**config.mk**
```make
export PLATFORM = asap7
export DESIGN_NAME = multicycle_controller_param
export DESIGN_NICKNAME = d
export VERILOG_FILES = /design/src/rtl/multicycle_ctrl_pkg.sv /design/src/rtl/multicycle_ctrl_cond_check.sv /design/src/rtl/multicycle_controller_param.sv
export SDC_FILE = /design/constraint.sdc
export NUM_CORES = 1
export LEC_CHECK = 0
export BUFFER_PORTS_ARGS = -buffer_cell BUFx2_ASAP7_75t_R
export CORE_ASPECT_RATIO = 1.25
export CORE_MARGIN = 1
export CORE_UTILIZATION = 40
export CORNER = TC
export CTS_CLUSTER_SIZE = 10
export DETAILED_ROUTE_END_ITERATION = 10
export PLACE_DENSITY = 0.68
export RECOVER_POWER = 25
export SLEW_MARGIN = 20
export SYNTH_ARGS = -nofsm -noshare
export SYNTH_HDL_FRONTEND = slang
export SYNTH_HIERARCHICAL = 1
export SYNTH_MINIMUM_KEEP_SIZE = 0
export SYNTH_SLANG_ARGS = --single-unit
```
**constraint.sdc**
```tcl
# times in ps, capacitances in fF
create_clock -name clock -period 735 [get_ports clock]
set_input_delay 36.75 -clock clock [delete_from_list [all_inputs] [get_ports clock]]
set_output_delay 36.75 -clock clock [all_outputs]
set_load 2 [all_outputs]
```
**src/rtl/multicycle_ctrl_pkg.sv**
```systemverilog
// rtl/multicycle_ctrl_pkg.sv - shared encodings for the multicycle controller
package multicycle_ctrl_pkg;

    typedef enum logic [3:0] {
        ST_FETCH  = 4'd0,
        ST_DECODE = 4'd1,
        ST_MEMADR = 4'd2,
        ST_MEMRD  = 4'd3,
        ST_MEMWB  = 4'd4,
        ST_MEMWR  = 4'd5,
        ST_EXECR  = 4'd6,
        ST_EXECI  = 4'd7,
        ST_ALUWB  = 4'd8,
        ST_BRANCH = 4'd9,
        ST_FAULT  = 4'd10
    } state_e;

    localparam logic [2:0] ALU_ADD = 3'b000;
    localparam logic [2:0] ALU_SUB = 3'b001;
    localparam logic [2:0] ALU_AND = 3'b010;
    localparam logic [2:0] ALU_ORR = 3'b011;
    localparam logic [2:0] ALU_EOR = 3'b100;
    localparam logic [2:0] ALU_MOV = 3'b101;

    localparam logic [1:0] OP_DP  = 2'b00;
    localparam logic [1:0] OP_MEM = 2'b01;
    localparam logic [1:0] OP_BR  = 2'b10;

    localparam logic [3:0] CMD_AND = 4'b0000;
    localparam logic [3:0] CMD_EOR = 4'b0001;
    localparam logic [3:0] CMD_SUB = 4'b0010;
    localparam logic [3:0] CMD_ADD = 4'b0100;
    localparam logic [3:0] CMD_CMP = 4'b1010;
    localparam logic [3:0] CMD_ORR = 4'b1100;
    localparam logic [3:0] CMD_MOV = 4'b1101;

    localparam logic [3:0] COND_EQ = 4'd0;
    localparam logic [3:0] COND_NE = 4'd1;
    localparam logic [3:0] COND_CS = 4'd2;
    localparam logic [3:0] COND_CC = 4'd3;
    localparam logic [3:0] COND_MI = 4'd4;
    localparam logic [3:0] COND_PL = 4'd5;
    localparam logic [3:0] COND_VS = 4'd6;
    localparam logic [3:0] COND_VC = 4'd7;
    localparam logic [3:0] COND_HI = 4'd8;
    localparam logic [3:0] COND_LS = 4'd9;
    localparam logic [3:0] COND_GE = 4'd10;
    localparam logic [3:0] COND_LT = 4'd11;
    localparam logic [3:0] COND_GT = 4'd12;
    localparam logic [3:0] COND_LE = 4'd13;
    localparam logic [3:0] COND_AL = 4'd14;

    localparam logic [1:0] SRCA_REG  = 2'b00;
    localparam logic [1:0] SRCA_PC   = 2'b01;
    localparam logic [1:0] SRCB_REG  = 2'b00;
    localparam logic [1:0] SRCB_IMM  = 2'b01;
    localparam logic [1:0] SRCB_FOUR = 2'b10;
    localparam logic [1:0] RES_ALUOUT = 2'b00;
    localparam logic [1:0] RES_DATA   = 2'b01;
    localparam logic [1:0] RES_ALU    = 2'b10;

    // Data-processing cmd field to ALU operation; unlisted commands fall back to ADD
    function automatic logic [2:0] alu_decode(input logic [3:0] cmd);
        case (cmd)
            CMD_ADD:          return ALU_ADD;
            CMD_SUB, CMD_CMP: return ALU_SUB;
            CMD_AND:          return ALU_AND;
            CMD_ORR:          return ALU_ORR;
            CMD_EOR:          return ALU_EOR;
            CMD_MOV:          return ALU_MOV;
            default:          return ALU_ADD;
        endcase
    endfunction

endpackage

```
**src/rtl/multicycle_ctrl_cond_check.sv**
```systemverilog
// rtl/multicycle_ctrl_cond_check.sv - ARM condition field evaluation against NZCV
module multicycle_ctrl_cond_check
    import multicycle_ctrl_pkg::*;
(
    input  logic [3:0] cond_i,
    input  logic [3:0] flags_i,
    output logic       pass_o
);

    logic n, z, c, v;
    assign {n, z, c, v} = flags_i;

    // Code 15 is treated as never-execute
    always_comb begin
        pass_o = 1'b0;
        case (cond_i)
            COND_EQ: pass_o = z;
            COND_NE: pass_o = !z;
            COND_CS: pass_o = c;
            COND_CC: pass_o = !c;
            COND_MI: pass_o = n;
            COND_PL: pass_o = !n;
            COND_VS: pass_o = v;
            COND_VC: pass_o = !v;
            COND_HI: pass_o = c && !z;
            COND_LS: pass_o = !c || z;
            COND_GE: pass_o = (n == v);
            COND_LT: pass_o = (n != v);
            COND_GT: pass_o = !z && (n == v);
            COND_LE: pass_o = z || (n != v);
            COND_AL: pass_o = 1'b1;
            default: pass_o = 1'b0;
        endcase
    end

endmodule

```
**src/rtl/multicycle_controller_param.sv**
```systemverilog
// rtl/multicycle_controller_param.sv - multicycle controller FSM with memory handshake and timeout fault
module multicycle_controller_param
    import multicycle_ctrl_pkg::*;
#(
    parameter int INSTR_W  = 32,
    parameter int WAIT_W   = 4,
    parameter int MAX_WAIT = 15,
    parameter int CNT_W    = 32,
    parameter int HAS_LINK = 1
) (
    input  logic               clock,
    input  logic               reset,
    input  logic [INSTR_W-1:0] INSTRUCTION,
    input  logic [3:0]         FLAGS,
    input  logic               mem_ready,
    output logic               mem_req,
    output logic               IRWrite,
    output logic               PCWrite,
    output logic               AdrSrc,
    output logic               MemWrite,
    output logic               RegWrite,
    output logic               FlagUpdate,
    output logic               A3Src,
    output logic               WD3Src,
    output logic [1:0]         ALUSrcA,
    output logic [1:0]         ALUSrcB,
    output logic [1:0]         ResultSrc,
    output logic [2:0]         ALUop,
    output logic [3:0]         state,
    output logic               fault,
    output logic [CNT_W-1:0]   cycle_count,
    output logic [CNT_W-1:0]   instr_count
);

    state_e             state_q, state_d;
    logic [WAIT_W-1:0]  wait_q, wait_d;
    logic [CNT_W-1:0]   cycle_q, instr_q;
    logic               retire, in_wait, timeout, cond_pass;

    logic [1:0] op;
    logic [3:0] cmd;
    logic       imm, sl, link;
    logic       unused_instr;

    assign op   = INSTRUCTION[27:26];
    assign imm  = INSTRUCTION[25];
    assign cmd  = INSTRUCTION[24:21];
    assign sl   = INSTRUCTION[20];
    assign link = (HAS_LINK != 0) && INSTRUCTION[24];
    assign unused_instr = ^INSTRUCTION;

    multicycle_ctrl_cond_check u_cond (
        .cond_i  (INSTRUCTION[31:28]),
        .flags_i (FLAGS),
        .pass_o  (cond_pass)
    );

    // Only the memory-access states wait on mem_ready; any completed access restarts the count
    assign in_wait = (state_q == ST_FETCH) || (state_q == ST_MEMRD) || (state_q == ST_MEMWR);
    assign timeout = in_wait && !mem_ready && (wait_q == WAIT_W'(MAX_WAIT - 1));
    assign wait_d  = (in_wait && !mem_ready) ? wait_q + WAIT_W'(1) : '0;

    // State, wait counter and free-running performance counters
    always_ff @(posedge clock or negedge reset) begin
        if (!reset) begin
            state_q <= ST_FETCH;
            wait_q  <= '0;
            cycle_q <= '0;
            instr_q <= '0;
        end else begin
            state_q <= state_d;
            wait_q  <= wait_d;
            cycle_q <= cycle_q + CNT_W'(1);
            instr_q <= instr_q + CNT_W'(retire);
        end
    end

    // Next state and retirement strobe
    always_comb begin
        state_d = state_q;
        retire  = 1'b0;
        case (state_q)
            ST_FETCH: begin
                if (timeout)        state_d = ST_FAULT;
                else if (mem_ready) state_d = ST_DECODE;
            end
            ST_DECODE: begin
                if (!cond_pass) begin
                    state_d = ST_FETCH;
                    retire  = 1'b1;
                end else begin
                    case (op)
                        OP_DP:   state_d = imm ? ST_EXECI : ST_EXECR;
                        OP_MEM:  state_d = ST_MEMADR;
                        OP_BR:   state_d = ST_BRANCH;
                        default: state_d = ST_FETCH;
                    endcase
                end
            end
            ST_EXECR, ST_EXECI: begin
                if (cmd == CMD_CMP) begin
                    state_d = ST_FETCH;
                    retire  = 1'b1;
                end else begin
                    state_d = ST_ALUWB;
                end
            end
            ST_MEMADR: state_d = sl ? ST_MEMRD : ST_MEMWR;
            ST_MEMRD: begin
                if (timeout)        state_d = ST_FAULT;
                else if (mem_ready) state_d = ST_MEMWB;
            end
            ST_MEMWR: begin
                if (timeout) begin
                    state_d = ST_FAULT;
                end else if (mem_ready) begin
                    state_d = ST_FETCH;
                    retire  = 1'b1;
                end
            end
            ST_ALUWB, ST_MEMWB, ST_BRANCH: begin
                state_d = ST_FETCH;
                retire  = 1'b1;
            end
            ST_FAULT: state_d = ST_FAULT;
            default:  state_d = ST_FETCH;
        endcase
    end

    // Datapath controls, forced idle while reset is held
    always_comb begin
        mem_req    = 1'b0;
        IRWrite    = 1'b0;
        PCWrite    = 1'b0;
        AdrSrc     = 1'b0;
        MemWrite   = 1'b0;
        RegWrite   = 1'b0;
        FlagUpdate = 1'b0;
        A3Src      = 1'b0;
        WD3Src     = 1'b0;
        ALUSrcA    = SRCA_REG;
        ALUSrcB    = SRCB_REG;
        ResultSrc  = RES_ALUOUT;
        ALUop      = ALU_ADD;
        if (reset) begin
            case (state_q)
                ST_FETCH: begin
                    mem_req   = 1'b1;
                    IRWrite   = mem_ready;
                    PCWrite   = mem_ready;
                    ALUSrcA   = SRCA_PC;
                    ALUSrcB   = SRCB_FOUR;
                    ResultSrc = RES_ALU;
                end
                ST_DECODE: begin
                    ALUSrcA = SRCA_PC;
                    ALUSrcB = SRCB_FOUR;
                end
                ST_EXECR, ST_EXECI: begin
                    ALUSrcB    = (state_q == ST_EXECI) ? SRCB_IMM : SRCB_REG;
                    ALUop      = alu_decode(cmd);
                    FlagUpdate = sl || (cmd == CMD_CMP);
                end
                ST_ALUWB: begin
                    RegWrite  = 1'b1;
                    ResultSrc = RES_ALUOUT;
                end
                ST_MEMADR: ALUSrcB = SRCB_IMM;
                ST_MEMRD: begin
                    mem_req = 1'b1;
                    AdrSrc  = 1'b1;
                end
                ST_MEMWR: begin
                    mem_req  = 1'b1;
                    AdrSrc   = 1'b1;
                    MemWrite = mem_ready;
                end
                ST_MEMWB: begin
                    RegWrite  = 1'b1;
                    ResultSrc = RES_DATA;
                end
                ST_BRANCH: begin
                    PCWrite   = 1'b1;
                    ALUSrcB   = SRCB_IMM;
                    ResultSrc = RES_ALU;
                    RegWrite  = link;
                    A3Src     = link;
                    WD3Src    = link;
                end
                default: ;
            endcase
        end
    end

    assign state       = state_q;
    assign fault       = (state_q == ST_FAULT);
    assign cycle_count = cycle_q;
    assign instr_count = instr_q;

endmodule

```
Yosys cells after proc, flatten, opt, wreduce, memory -nomap -nowiden
Cells that the tools add are included.
{"block": "totals", "reg_bits": 72, "output_inout_bits": 87, "elab_cells": 117, "input_bits": 39}
{"block": "classes", "add_sub_neg": 3, "eq_ne": 37, "n_reduce_logical": 28, "mux": 45}
{"cell": "4-bit equality test (second input constant)", "n": 14}
{"cell": "4-bit 2-to-1 mux", "n": 9}
{"cell": "32-bit by 1-bit adder with 32-bit output", "n": 1}
{"cell": "32-bit by 1-bit adder with 32-bit output (second input constant)", "n": 1}
{"cell": "4-bit by 3-bit equality test with 1-bit output (second input constant)", "n": 8}
{"cell": "4-bit case mux with 7 select lines", "n": 1}
{"cell": "1-bit 2-to-1 mux", "n": 22}
{"cell": "4-bit by 2-bit equality test with 1-bit output (second input constant)", "n": 5}
{"cell": "1-bit case mux with 15 select lines", "n": 1}
{"cell": "3-bit case mux with 5 select lines", "n": 1}
{"cell": "2-bit OR reduction", "n": 7}
{"cell": "4-bit by 1-bit equality test with 1-bit output (second input constant)", "n": 3}
{"cell": "4-bit zero test", "n": 3}
{"cell": "4-bit case mux with 3 select lines", "n": 1}
{"cell": "3-bit 2-to-1 mux", "n": 3}
{"cell": "3-bit != test (second input constant)", "n": 3}
{"cell": "2-bit case mux with 3 select lines", "n": 1}
{"cell": "3-bit OR reduction", "n": 2}
{"cell": "1-bit zero test", "n": 5}
{"cell": "1-bit logical OR", "n": 5}
{"cell": "4-bit by 1-bit adder with 4-bit output (second input constant)", "n": 1}
{"cell": "1-bit logical AND", "n": 4}
{"cell": "2-bit 2-to-1 mux", "n": 2}
{"cell": "1-bit case mux with 2 select lines", "n": 2}
{"cell": "8 further kinds", "n": 8}

Logic depth before layout (Yosys ltp)
Gate-level depths: netlist of the first run.
{"block": "logic_depth", "ltp_word": 8, "depth_mapped": 11, "depth_no_buf": 10}

By module
Netlist of the first run, hierarchy kept.
{"module": "multicycle_controller_param", "n_inst": 1, "cells_per_inst": 389, "seq_area_each_um2": 27.294, "area_per_inst_um2": 57.139}
{"module": "multicycle_ctrl_cond_check", "n_inst": 1, "cells_per_inst": 29, "seq_area_each_um2": 0.000, "area_per_inst_um2": 2.960}

Worst setup path after synthesis of the first run
No wires, ideal clock.
{"block": "synth_timing", "path_type": "input to register", "start": "in FLAGS[0]", "end": "reg instr_q[18] (netlist: instr_count[18])", "required_ps": 716.1, "stages": 11, "arrival_ps": 385.6, "setup_time_ps": 18.9, "n_path_buf": 1, "slack_ps": 330.5, "cell_sequence": "XOR2x2 > OR4x1 > AO221x2 > AND4x2 > OA21x2 > OR4x1 > AND2x2 > AO21x1 > BUFx2 > OR5x1 > XNOR2x2"}
{"block": "synth_between", "elab_chain_cells": 6, "word_cells_on_any_way": 9, "classes_between": "add/sub (1); eq/ne (2); mux (3); reduce/logical (3)"}
{"item": "start, declared", "line": "multicycle_controller_param.sv:14", "source": "input logic [3:0] FLAGS,"}
{"item": "1-bit != test / 1-bit equality test (equally long branches)"}
{"item": "1-bit logical OR / 1-bit logical AND (equally long branches)", "line": "multicycle_ctrl_cond_check.sv:30, multicycle_ctrl_cond_check.sv:29"}
{"item": "1-bit case mux with 15 select lines *", "line": "multicycle_ctrl_cond_check.sv:16", "source": "case (cond_i)"}
{"item": "via cond_pass", "line": "multicycle_controller_param.sv:38", "source": "logic retire, in_wait, timeout, cond_pass;"}
{"item": "1-bit 2-to-1 mux *", "line": "multicycle_controller_param.sv:88", "source": "if (!cond_pass) begin"}
{"item": "1-bit case mux with 4 select lines *", "line": "multicycle_controller_param.sv:82", "source": "case (state_q)"}
{"item": "32-bit by 1-bit adder with 32-bit output *", "line": "multicycle_controller_param.sv:74", "source": "instr_q <= instr_q + CNT_W'(retire);"}
{"item": "end signal, assigned", "line": "multicycle_controller_param.sv:74"}
{"item": "end, declared", "line": "multicycle_controller_param.sv:37", "source": "logic [CNT_W-1:0] cycle_q, instr_q;"}
The timed path passes the listed nets; every way through them passes the cells marked *.
A chain may end at the register's enable or synchronous reset.

Final worst setup path of the first run
{"block": "layout_timing", "start": "reg state_q[1] (netlist: state[1])", "end": "reg instr_q[31] (netlist: instr_count[31])"}
{"block": "layout_between", "elab_chain_cells": 8, "word_cells_on_any_way": 18, "classes_between": "add/sub (1); eq/ne (8); mux (2); reduce/logical (7)"}
{"item": "start, declared", "line": "multicycle_controller_param.sv:35", "source": "state_e state_q, state_d;"}
{"item": "start signal, assigned", "line": "multicycle_controller_param.sv:71", "source": "state_q <= state_d;"}
{"item": "4-bit by 2-bit equality test with 1-bit output / 4-bit zero test (equally long branches)", "line": "multicycle_controller_param.sv:59", "source": "assign in_wait = (state_q == ST_FETCH) || (state_q == ST_MEMRD) || (state_q == ST_MEMWR);"}
{"item": "1-bit logical OR (2 in a row)", "line": "multicycle_controller_param.sv:59"}
{"item": "1-bit logical AND (2 in a row)", "line": "multicycle_controller_param.sv:60", "source": "assign timeout = in_wait && !mem_ready && (wait_q == WAIT_W'(MAX_WAIT - 1));"}
{"item": "1-bit 2-to-1 mux", "line": "multicycle_controller_param.sv:114", "source": "if (timeout) begin"}
{"item": "1-bit case mux with 4 select lines *", "line": "multicycle_controller_param.sv:82"}
{"item": "32-bit by 1-bit adder with 32-bit output *", "line": "multicycle_controller_param.sv:74"}
Every way passes the cells marked *; elsewhere a longest branch is shown, timed or not.

==> results of run 1 <==
[layout make-up]
type	instances	area, um^2
inverters	85	3.73
tie cells	73	3.19
clock inverters	1	0.0875
fillers	794	72.3
repair buffers	107	7.80
clock buffers	14	1.75
flip-flops and latches	72	27.3
well taps	100	2.92
multi-input cells	248	28.2
[state kept, by name (all words and copies together), names as in the netlist]
name	count
cycle_count	32
instr_count	32
state	4
wait_q	4
[through the flow]
step / utilization [%] / instance area [um^2] / setup WS, ps / hold slack, ps / total power (uW)
global placement: 49.6 / 73.0 / 261 / 58.2 / 271
detailed placement: 49.6 / 73.0 / 257 / 59.0 / 273
CTS: 50.9 / 75.0 / 302 / 7.93 / 355
finish: 50.9 / 74.9 / 301 / 6.61 / 353
floorplan: - / 63.2 / 331 / 15.6 / 238
global route: 50.9 / 74.9 / 281 / 5.96 / 367
[placed cells by master, fill, tap and decap left out, types with 2 or more instances in the layout]
master | synthesis | routed
NOR2x1 | 9 | 9
AO32x1 | 2 | 2
OAI21x1 | 11 | 11
BUFx8 | 0 | 2
AOI211x1 | 2 | 2
AO221x1 | 2 | 2
INVx1 | 84 | 84
NAND2x1 | 3 | 3
AND3x1 | 17 | 17
TIEHIx1 | 1 | 72
AOI22x1 | 2 | 2
AO21x1 | 6 | 6
AND4x1 | 5 | 5
BUFx2 | 10 | 108
AND5x1 | 3 | 3
OR3x1 | 31 | 31
AOI21x1 | 3 | 3
DFFASRHQNx1 | 72 | 72
XOR2x2 | 6 | 6
OR4x1 | 29 | 29
OR2x2 | 13 | 13
XNOR2x2 | 49 | 49
AND2x2 | 25 | 25
BUFx4 | 0 | 9
OR5x1 | 9 | 9
OA211x2 | 3 | 3
BUFx10 | 0 | 2
OA21x2 | 11 | 11
[worst max path at each step]
stage,from,endpoint,slack (ps),cells past startpoint
2_1_floorplan,FLAGS[0],instr_count[18]$_DFF_PN0_,331,11
3_3_place_gp,FLAGS[0],instr_count[18]$_DFF_PN0_,261,11
3_5_place_dp,FLAGS[0],instr_count[18]$_DFF_PN0_,257,11
4_1_cts,state[1]$_DFFE_PN0P_,instr_count[17]$_DFF_PN0_,302,6
5_1_grt,state[1]$_DFFE_PN0P_,instr_count[31]$_DFF_PN0_,281,6
6_report,state[1]$_DFFE_PN0P_,instr_count[31]$_DFF_PN0_,301,6
[metal layers]
| metal | vias to the layer above | track usage (%) | wire, um | share of wire, % |
|---|---|---|---|---|
| M1 | 1661 | - | - | - |
| M2 | 2335 | 15.2 | 426 | 35 |
| M3 | 252 | 15.1 | 602 | 50 |
| M4 | 65 | 2.72 | 114 | 9.5 |
| M5 | 0 | 2.80 | 60 | 5.0 |
| M6 | 0 | 0 | 0 | 0 |
| M7 | - | 0 | 0 | 0 |
[where the power goes]
part           leakage [uW]  internal, uW  switching [uW]  total [uW]
Combinational        0.0449          69.4            67.8         137
Sequential           0.0121           106            26.2         132
Clock               0.00234          44.3            39.3        83.6
[cells by family (layout without fill, tap and decap cells)]
logic type                Yosys count  after routing  share of synthesized area, %
other                               2             73                         0.146
DFF                                72             72                          45.4
AOI/OAI and AO/OA                  46             46                          9.07
buffers and inverters              96            207                          7.57
and+or+nand+nor                   146            146                          22.8
xor gates and xnor gates           56             56                          15.0
==> impl_metrics.tcl, run 1 <==
set metrics [dict create \
    crit_family "simple AND/OR/NAND/NOR gates" \
    timing.reg2reg.setup_slack_ps 301 \
    max_freq_mhz 2300 \
    die_w_um 13.0 \
    io_buffer_count 104 \
    postCtsSetupBuffers 0 \
    ys_seq_elements 72 \
    clock_skew_ps 4.51 \
    dp_hpwl_um 940 \
    tightest_slew_ps 248 \
    synth.most_common_cell "INVx1" \
    worstPathRequired_ps 780 \
    power_density_mw_per_mm2 4710 \
    setup_viol 0 \
    cts-root-buf "BUFx4" \
    synth_cells 418 \
    grt_max_degree 49 \
    critPathMostFrequentCell "OR5x1" \
    clock-sinks 72 \
    insertion_delay_ps 63 \
    firstDrtPassIters 2 \
    grt_usage_pct 7.33 \
    numCtsBuffers 9 \
    drive_gt1_share_pct 38.8 \
    cp-end-kind "flop" \
    period_share_pct 59.1 \
    vias_per_cell 6.16 \
    synth_top_cells_by_count "INVx1 (84), DFFASRHQNx1 (72), XNOR2x2 (49), OR3x1 (31), OR4x1 (29)" \
    path_max_fanout 23 \
    netlist_top_cells_area "DFFASRHQNx1 (45%), XNOR2x2 (13%), INVx1 (6.1%)" \
    r2r_start "state[1]$_DFFE_PN0P_" \
    rows 50 \
    synthArstFlopShare_pct 100 \
    wire_per_inst_um 1.72 \
    slowest_delay_ps 105 \
    cts_tree "built" \
    hold_buffers 2 \
    finalHoldViolations 0 \
    routabilityCongestion 0.569 \
    ant_nets 0 \
    cts_resized 0 \
    clockBufferDepth 2 \
    drc 0 \
    slew_headroom_pct 22.6 \
    grt_pass1_wl_um 1960 \
    cp_cell_sequence "INVx1 > OR5x1 > AND2x2 > AO21x1 > OR5x1 > XNOR2x2" \
    drv_slew 0 \
    syn-cell-area_um2 60.1 \
    crit-reg2reg-capture "instr_count[31]$_DFF_PN0_" \
    fin_cells 700 \
    synth-main-ff-cell "DFFASRHQNx1" \
    path_clk_slew_ps 22 \
    core_um2 147 \
    p_leak_uw 0.0593 \
    grt_pass1_vias 4231 \
    synth_top_area_share_pct 45.4 \
    fin_tns_setup_ps 0 \
    worstSetupPathType "reg -> reg" \
    status "completed" \
    synth_area_per_cell_um2 0.144 \
    nNetsFinal 635 \
    routed_wl_um 1200 \
    die_h_um 15.7 \
    synth.yosys.seq_area_share_pct 45.4 \
    period_minus_slack_ps 434 \
    syn_to_final_growth_pct 24.7 \
    die_area_um2 204 \
    antenna_cells 0 \
    yosysWarnings 33 \
    cp_data_arrival_time_ps 479 \
    vias 4313 \
    hold_path_class "in -> async" \
    rsz0062_at_grt "no" \
    yosysUniqueCellTypes 35 \
    grt-ovfl-total 0 \
    cpMaxStageDelayCell "DFFASRHQNx1" \
    initial_core_util_pct 40.8 \
    worstSetupStartpointType "flop" \
    synth_top_cell_by_area "DFFASRHQNx1" \
    htreeDepth 3 \
    peakVddDrop_uv 2440 \
    first_iter_violations 95 \
    ff2ff_path_depth 6 \
    place_inst 683 \
    cap_violations 0 \
    critPathBufInv 1 \
    io_pins 126 \
]
No activity file was read; power rests on OpenSTA's default activity.
==> inputs of run 2 (changes only) <==
- clock period: 735 -> 420 ps (I/O delays scaled with it)
==> impl_metrics.tcl, run 2 (synthesis results as in run 1) <==
set metrics [dict create \
    tightest_slew_ps 295 \
    period_minus_slack_ps 374 \
    die_h_um 15.7 \
    insertion_delay_ps 63 \
    cts_tree "built" \
    grt_max_degree 65 \
    first_iter_violations 112 \
    wl_m2_um 413 \
    rows 50 \
    setup_viol 0 \
    slew_headroom_pct 7.68 \
    r2r_start "cycle_count[0]$_DFF_PN0_" \
    hold_path_class "in -> async" \
    layout_common_cells "BUFx2 (110), INVx1 (84), DFFASRHQNx1 (72), TIEHIx1 (72), XNOR2x2 (49)" \
    routed-wl-m3_um 627 \
    fillers 765 \
    drv_slew 0 \
    finalHoldViolations 0 \
    initial_core_util_pct 40.8 \
    worstSetupStartpointType "flop" \
    rsz0062_at_grt "no" \
    clock-sinks 72 \
    grt_usage_pct 7.52 \
    worstSetupPathType "reg -> reg" \
    power_switching_share_pct 39.3 \
    cp_data_arrival_time_ps 421 \
    htreeDepth 3 \
    drc 0 \
    io_buffer_count 104 \
    final_common_cell "BUFx2" \
    syn_to_final_growth_pct 26.1 \
    cp_cell_sequence "OR4x1 > OR4x1 > OR3x1 > BUFx3 > OR4x1 > OA21x2 > NOR2x1" \
    p_total_uw 625 \
    timing.reg2reg.setup_slack_ps 46 \
    cp-end-kind "flop" \
    routabilityCongestion 0.567 \
    cts_resized 0 \
    crit-reg2reg-capture "cycle_count[26]$_DFF_PN0_" \
    p_leak_uw 0.0607 \
    path_clk_slew_ps 25 \
    cpMaxStageDelayCell "DFFASRHQNx1" \
    pwr-share-comb_pct 42.5 \
    worstPathRequired_ps 467 \
    path_max_fanout 8 \
    max_freq_mhz 2670 \
    core_um2 147 \
    clockBufferDepth 2 \
    seqPwrFrac_pct 34.7 \
    postCtsSetupBuffers 0 \
    status "completed" \
    ant_nets 0 \
    hold_buffers 5 \
    grt-ovfl-total 0 \
    slowest_delay_ps 79 \
    antenna_cells 0 \
    io_pins 126 \
    power_density_mw_per_mm2 8240 \
    vias 4420 \
    firstDrtPassIters 2 \
    period_share_pct 89.0 \
    critPathMostFrequentCell "OR4x1" \
    clock_skew_ps 4.02 \
    routed_wl_um 1230 \
    drive_gt1_share_pct 39.9 \
    ff2ff_path_depth 7 \
    vias_per_cell 6.22 \
    dp_hpwl_um 961 \
    clkPwrFrac_pct 22.8 \
    internal-power_uw 379 \
    grt_pass1_wl_um 2010 \
    cts-root-buf "BUFx4" \
    cap_violations 0 \
    crit_family "simple AND/OR/NAND/NOR gates" \
    fin_tns_setup_ps 0 \
    p_sw_uw 245 \
    nNetsFinal 645 \
    numCtsBuffers 9 \
    wl_m4_um 131 \
    die_w_um 13.0 \
    critPathBufInv 1 \
    grt_pass1_vias 4284 \
    die_area_um2 204 \
    wire_per_inst_um 1.73 \
    peakVddDrop_uv 4310 \
]
## run 2: stage by stage
step | cells | hold WS, ps | utilization, % | setup slack [ps] | cell area [um^2]
after floorplan | 489 | -0.163 | - | 31.3 | 63.2
after global placement | 690 | 32.1 | 50.0 | 5.87 | 73.6
after detailed placement | 690 | 32.2 | 50.0 | 3.55 | 73.6
after CTS | 711 | 3.95 | 51.5 | 44.7 | 75.8
after global routing | 711 | 5.14 | 51.5 | 33.9 | 75.8
final | 711 | 5.04 | 51.5 | 46.1 | 75.8
## run 2: layout make-up
cell class / count / area (um^2) / share of cell area (%)
clock buffers: 11 / 1.33 / 1.75
multi-input cells: 248 / 28.2 / 37.2
flip-flops and latches: 72 / 27.3 / 36.0
well taps: 100 / 2.92 / 3.85
repair buffers: 117 / 8.69 / 11.5
clock inverters: 5 / 0.452 / 0.596
inverters: 85 / 3.73 / 4.93
tie cells: 73 / 3.19 / 4.21
## run 2: worst max-delay path by stage
stage | to | cells past startpoint | start
6_report | cycle_count[26]$_DFF_PN0_ | 7 | cycle_count[0]$_DFF_PN0_
4_1_cts | cycle_count[26]$_DFF_PN0_ | 7 | cycle_count[0]$_DFF_PN0_
3_5_place_dp | instr_count[11]$_DFF_PN0_ | 12 | FLAGS[0]
3_3_place_gp | instr_count[11]$_DFF_PN0_ | 12 | FLAGS[0]
2_1_floorplan | instr_count[18]$_DFF_PN0_ | 11 | FLAGS[0]
5_1_grt | cycle_count[26]$_DFF_PN0_ | 7 | cycle_count[0]$_DFF_PN0_
## run 2: power groups by stage
| stage | logic, uW | clock network (uW) | registers [uW] |
|---|---|---|---|
| floorplan | 203 | 0 | 214 |
| global placement | 263 | 0 | 221 |
| detailed placement | 265 | 0 | 222 |
| CTS | 267 | 145 | 217 |
| global route | 278 | 151 | 219 |
| finish | 265 | 142 | 217 |
## run 2: worst reg2reg max path, stage by stage, from the launching register on
cell         delay [ps]
DFFASRHQNx1          79
OR4x1                65
OR4x1                58
OR3x1                42
BUFx3                31
OR4x1                45
OA21x2               28
NOR2x1               10
## run 2: layer usage
layer | vias up | track usage, % | part of all wire, %
M7 | - | 0 | 0
M2 | 2411 | 15.7 | 34
M1 | 1683 | - | -
M4 | 63 | 2.85 | 11
M5 | 0 | 2.68 | 4.7
M3 | 263 | 15.5 | 51
M6 | 0 | 0 | 0
==> inputs of run 3 (changes only) <==
- PLACE_DENSITY: 0.68 -> 0.75
- clock period: 420 -> 440 ps (I/O delays scaled with it)
==> impl_metrics.tcl, run 3 (synthesis results as in run 1) <==
set metrics [dict create \
    wire_per_inst_um 1.68 \
    grt_max_degree 73 \
    insertion_delay_ps 63 \
    clock-sinks 72 \
    drc 0 \
    r2r_start "cycle_count[0]$_DFF_PN0_" \
    place_area_um2 73.4 \
    cts-root-buf "BUFx4" \
    p_total_uw 583 \
    io_pins 126 \
    drive_gt1_share_pct 39.4 \
    htreeDepth 3 \
    p_leak_uw 0.0598 \
    max_freq_mhz 2570 \
    postCtsSetupBuffers 0 \
    rows 50 \
    worstSetupPathType "reg -> reg" \
    rsz0062_at_grt "no" \
    grt-ovfl-total 0 \
    min_path_cells 4 \
    hold_buffers 3 \
    peakVddDrop_uv 2770 \
    dp_hpwl_um 910 \
    final_area_um2 75.2 \
    grt_pass1_vias 4259 \
    finalHoldViolations 0 \
    ff2ff_path_depth 6 \
    worstPathRequired_ps 483 \
    vias_per_cell 6.18 \
    vias 4364 \
    path_max_fanout 10 \
    cp_data_arrival_time_ps 432 \
    routed_wl_um 1190 \
    first_iter_violations 66 \
    period_minus_slack_ps 389 \
    setup_viol 0 \
    timing.reg2reg.setup_slack_ps 51 \
    slew_headroom_pct -1.73 \
    firstDrtPassIters 4 \
    ant_nets 0 \
    cp-end-kind "flop" \
    numCtsBuffers 9 \
    path_clk_slew_ps 21 \
    grt_pass1_wl_um 1950 \
    tightest_slew_ps 326 \
    crit-reg2reg-capture "cycle_count[31]$_DFF_PN0_" \
    die_w_um 13.0 \
    syn_to_final_growth_pct 25.2 \
    period_share_pct 88.5 \
    power_density_mw_per_mm2 7750 \
    clockBufferDepth 2 \
    io_buffer_count 104 \
    worstSetupStartpointType "flop" \
    die_h_um 15.7 \
    fin_tns_setup_ps 0 \
    cap_violations 0 \
    cts_tree "built" \
    routabilityCongestion 0.551 \
    layout_common_cells "BUFx2 (111), INVx1 (84), DFFASRHQNx1 (72), TIEHIx1 (72), XNOR2x2 (49)" \
    core_um2 147 \
    final_common_cell "BUFx2" \
    nNetsFinal 640 \
    initial_core_util_pct 40.8 \
    drv_slew 68 \
    violations "slew limit" \
    clock_skew_ps 5.16 \
    hold_path_class "in -> reg" \
    whs_endpoint "state[2]$_DFFE_PN0P_" \
    holdCritStartpoint "INSTRUCTION[27]" \
    antenna_cells 0 \
    grt_usage_pct 7.29 \
    status "finished, violations left" \
    cts_resized 0 \
    fillers 752 \
    die_area_um2 204 \
]
## run 3: changes by cell type in the layout (fill, tap and decap cells not counted), sizes merged
cell,before,now
BUF,128,126
INV,90,87
## run 3: area by class of cell
cell class	instances	area, um^2	area share (%)
timing repair buffer	112	8.28	11.0
multi-input combinational	248	28.2	37.4
clock buffer	14	1.52	2.02
sequential	72	27.3	36.3
tie	73	3.19	4.24
tap	100	2.92	3.88
clock inverter	2	0.146	0.194
inverter	85	3.73	4.96
## run 3: power by group
| group | internal [uW] | total [uW] | switching (uW) | leakage [uW] |
|---|---|---|---|---|
| clock network | 62.2 | 127 | 65.2 | 0.00198 |
| registers | 177 | 211 | 34.0 | 0.0121 |
| logic | 121 | 245 | 124 | 0.0457 |
## run 3: worst max-delay path, stage by stage, from the launching register on
cell and delay [ps]:
DFFASRHQNx1 77, OR4x1 65, OR4x1 51, OR3x1 62
OR4x1 57, OR3x1 40, XNOR2x1 15
## run 3: layer usage
layer / vias up / wire [um] / track usage [%]
M1: 1672 / - / -
M2: 2381 / 382 / 14.4
M3: 243 / 643 / 15.6
M4: 68 / 106 / 2.68
M5: 0 / 53 / 2.80
M6: 0 / 0 / 0
M7: - / 0 / 0
## run 3: worst max-delay path by stage
stage                              from  slack [ps]                         to  cells past startpoint
3_3_place_gp                   FLAGS[0]          26  instr_count[11]$_DFF_PN0_                     12
6_report       cycle_count[0]$_DFF_PN0_          51  cycle_count[31]$_DFF_PN0_                      6
5_1_grt        cycle_count[0]$_DFF_PN0_          38  cycle_count[31]$_DFF_PN0_                      6
3_5_place_dp                   FLAGS[0]          20   instr_count[8]$_DFF_PN0_                     12
2_1_floorplan                  FLAGS[0]          50  instr_count[18]$_DFF_PN0_                     11
4_1_cts        cycle_count[0]$_DFF_PN0_          51  cycle_count[31]$_DFF_PN0_                      6
## run 3: metrics by stage
step           worst slack (ps)  util, %  hold WS [ps]  instances
3_5_place_dp               20.1     49.8          53.1        687
4_1_cts                    51.2     51.1          7.67        706
3_3_place_gp               26.0     49.8          51.9        687
6_report                   50.7     51.1          10.4        706
2_1_floorplan              50.3        -         0.837        489
5_1_grt                    37.8     51.1          5.82        706
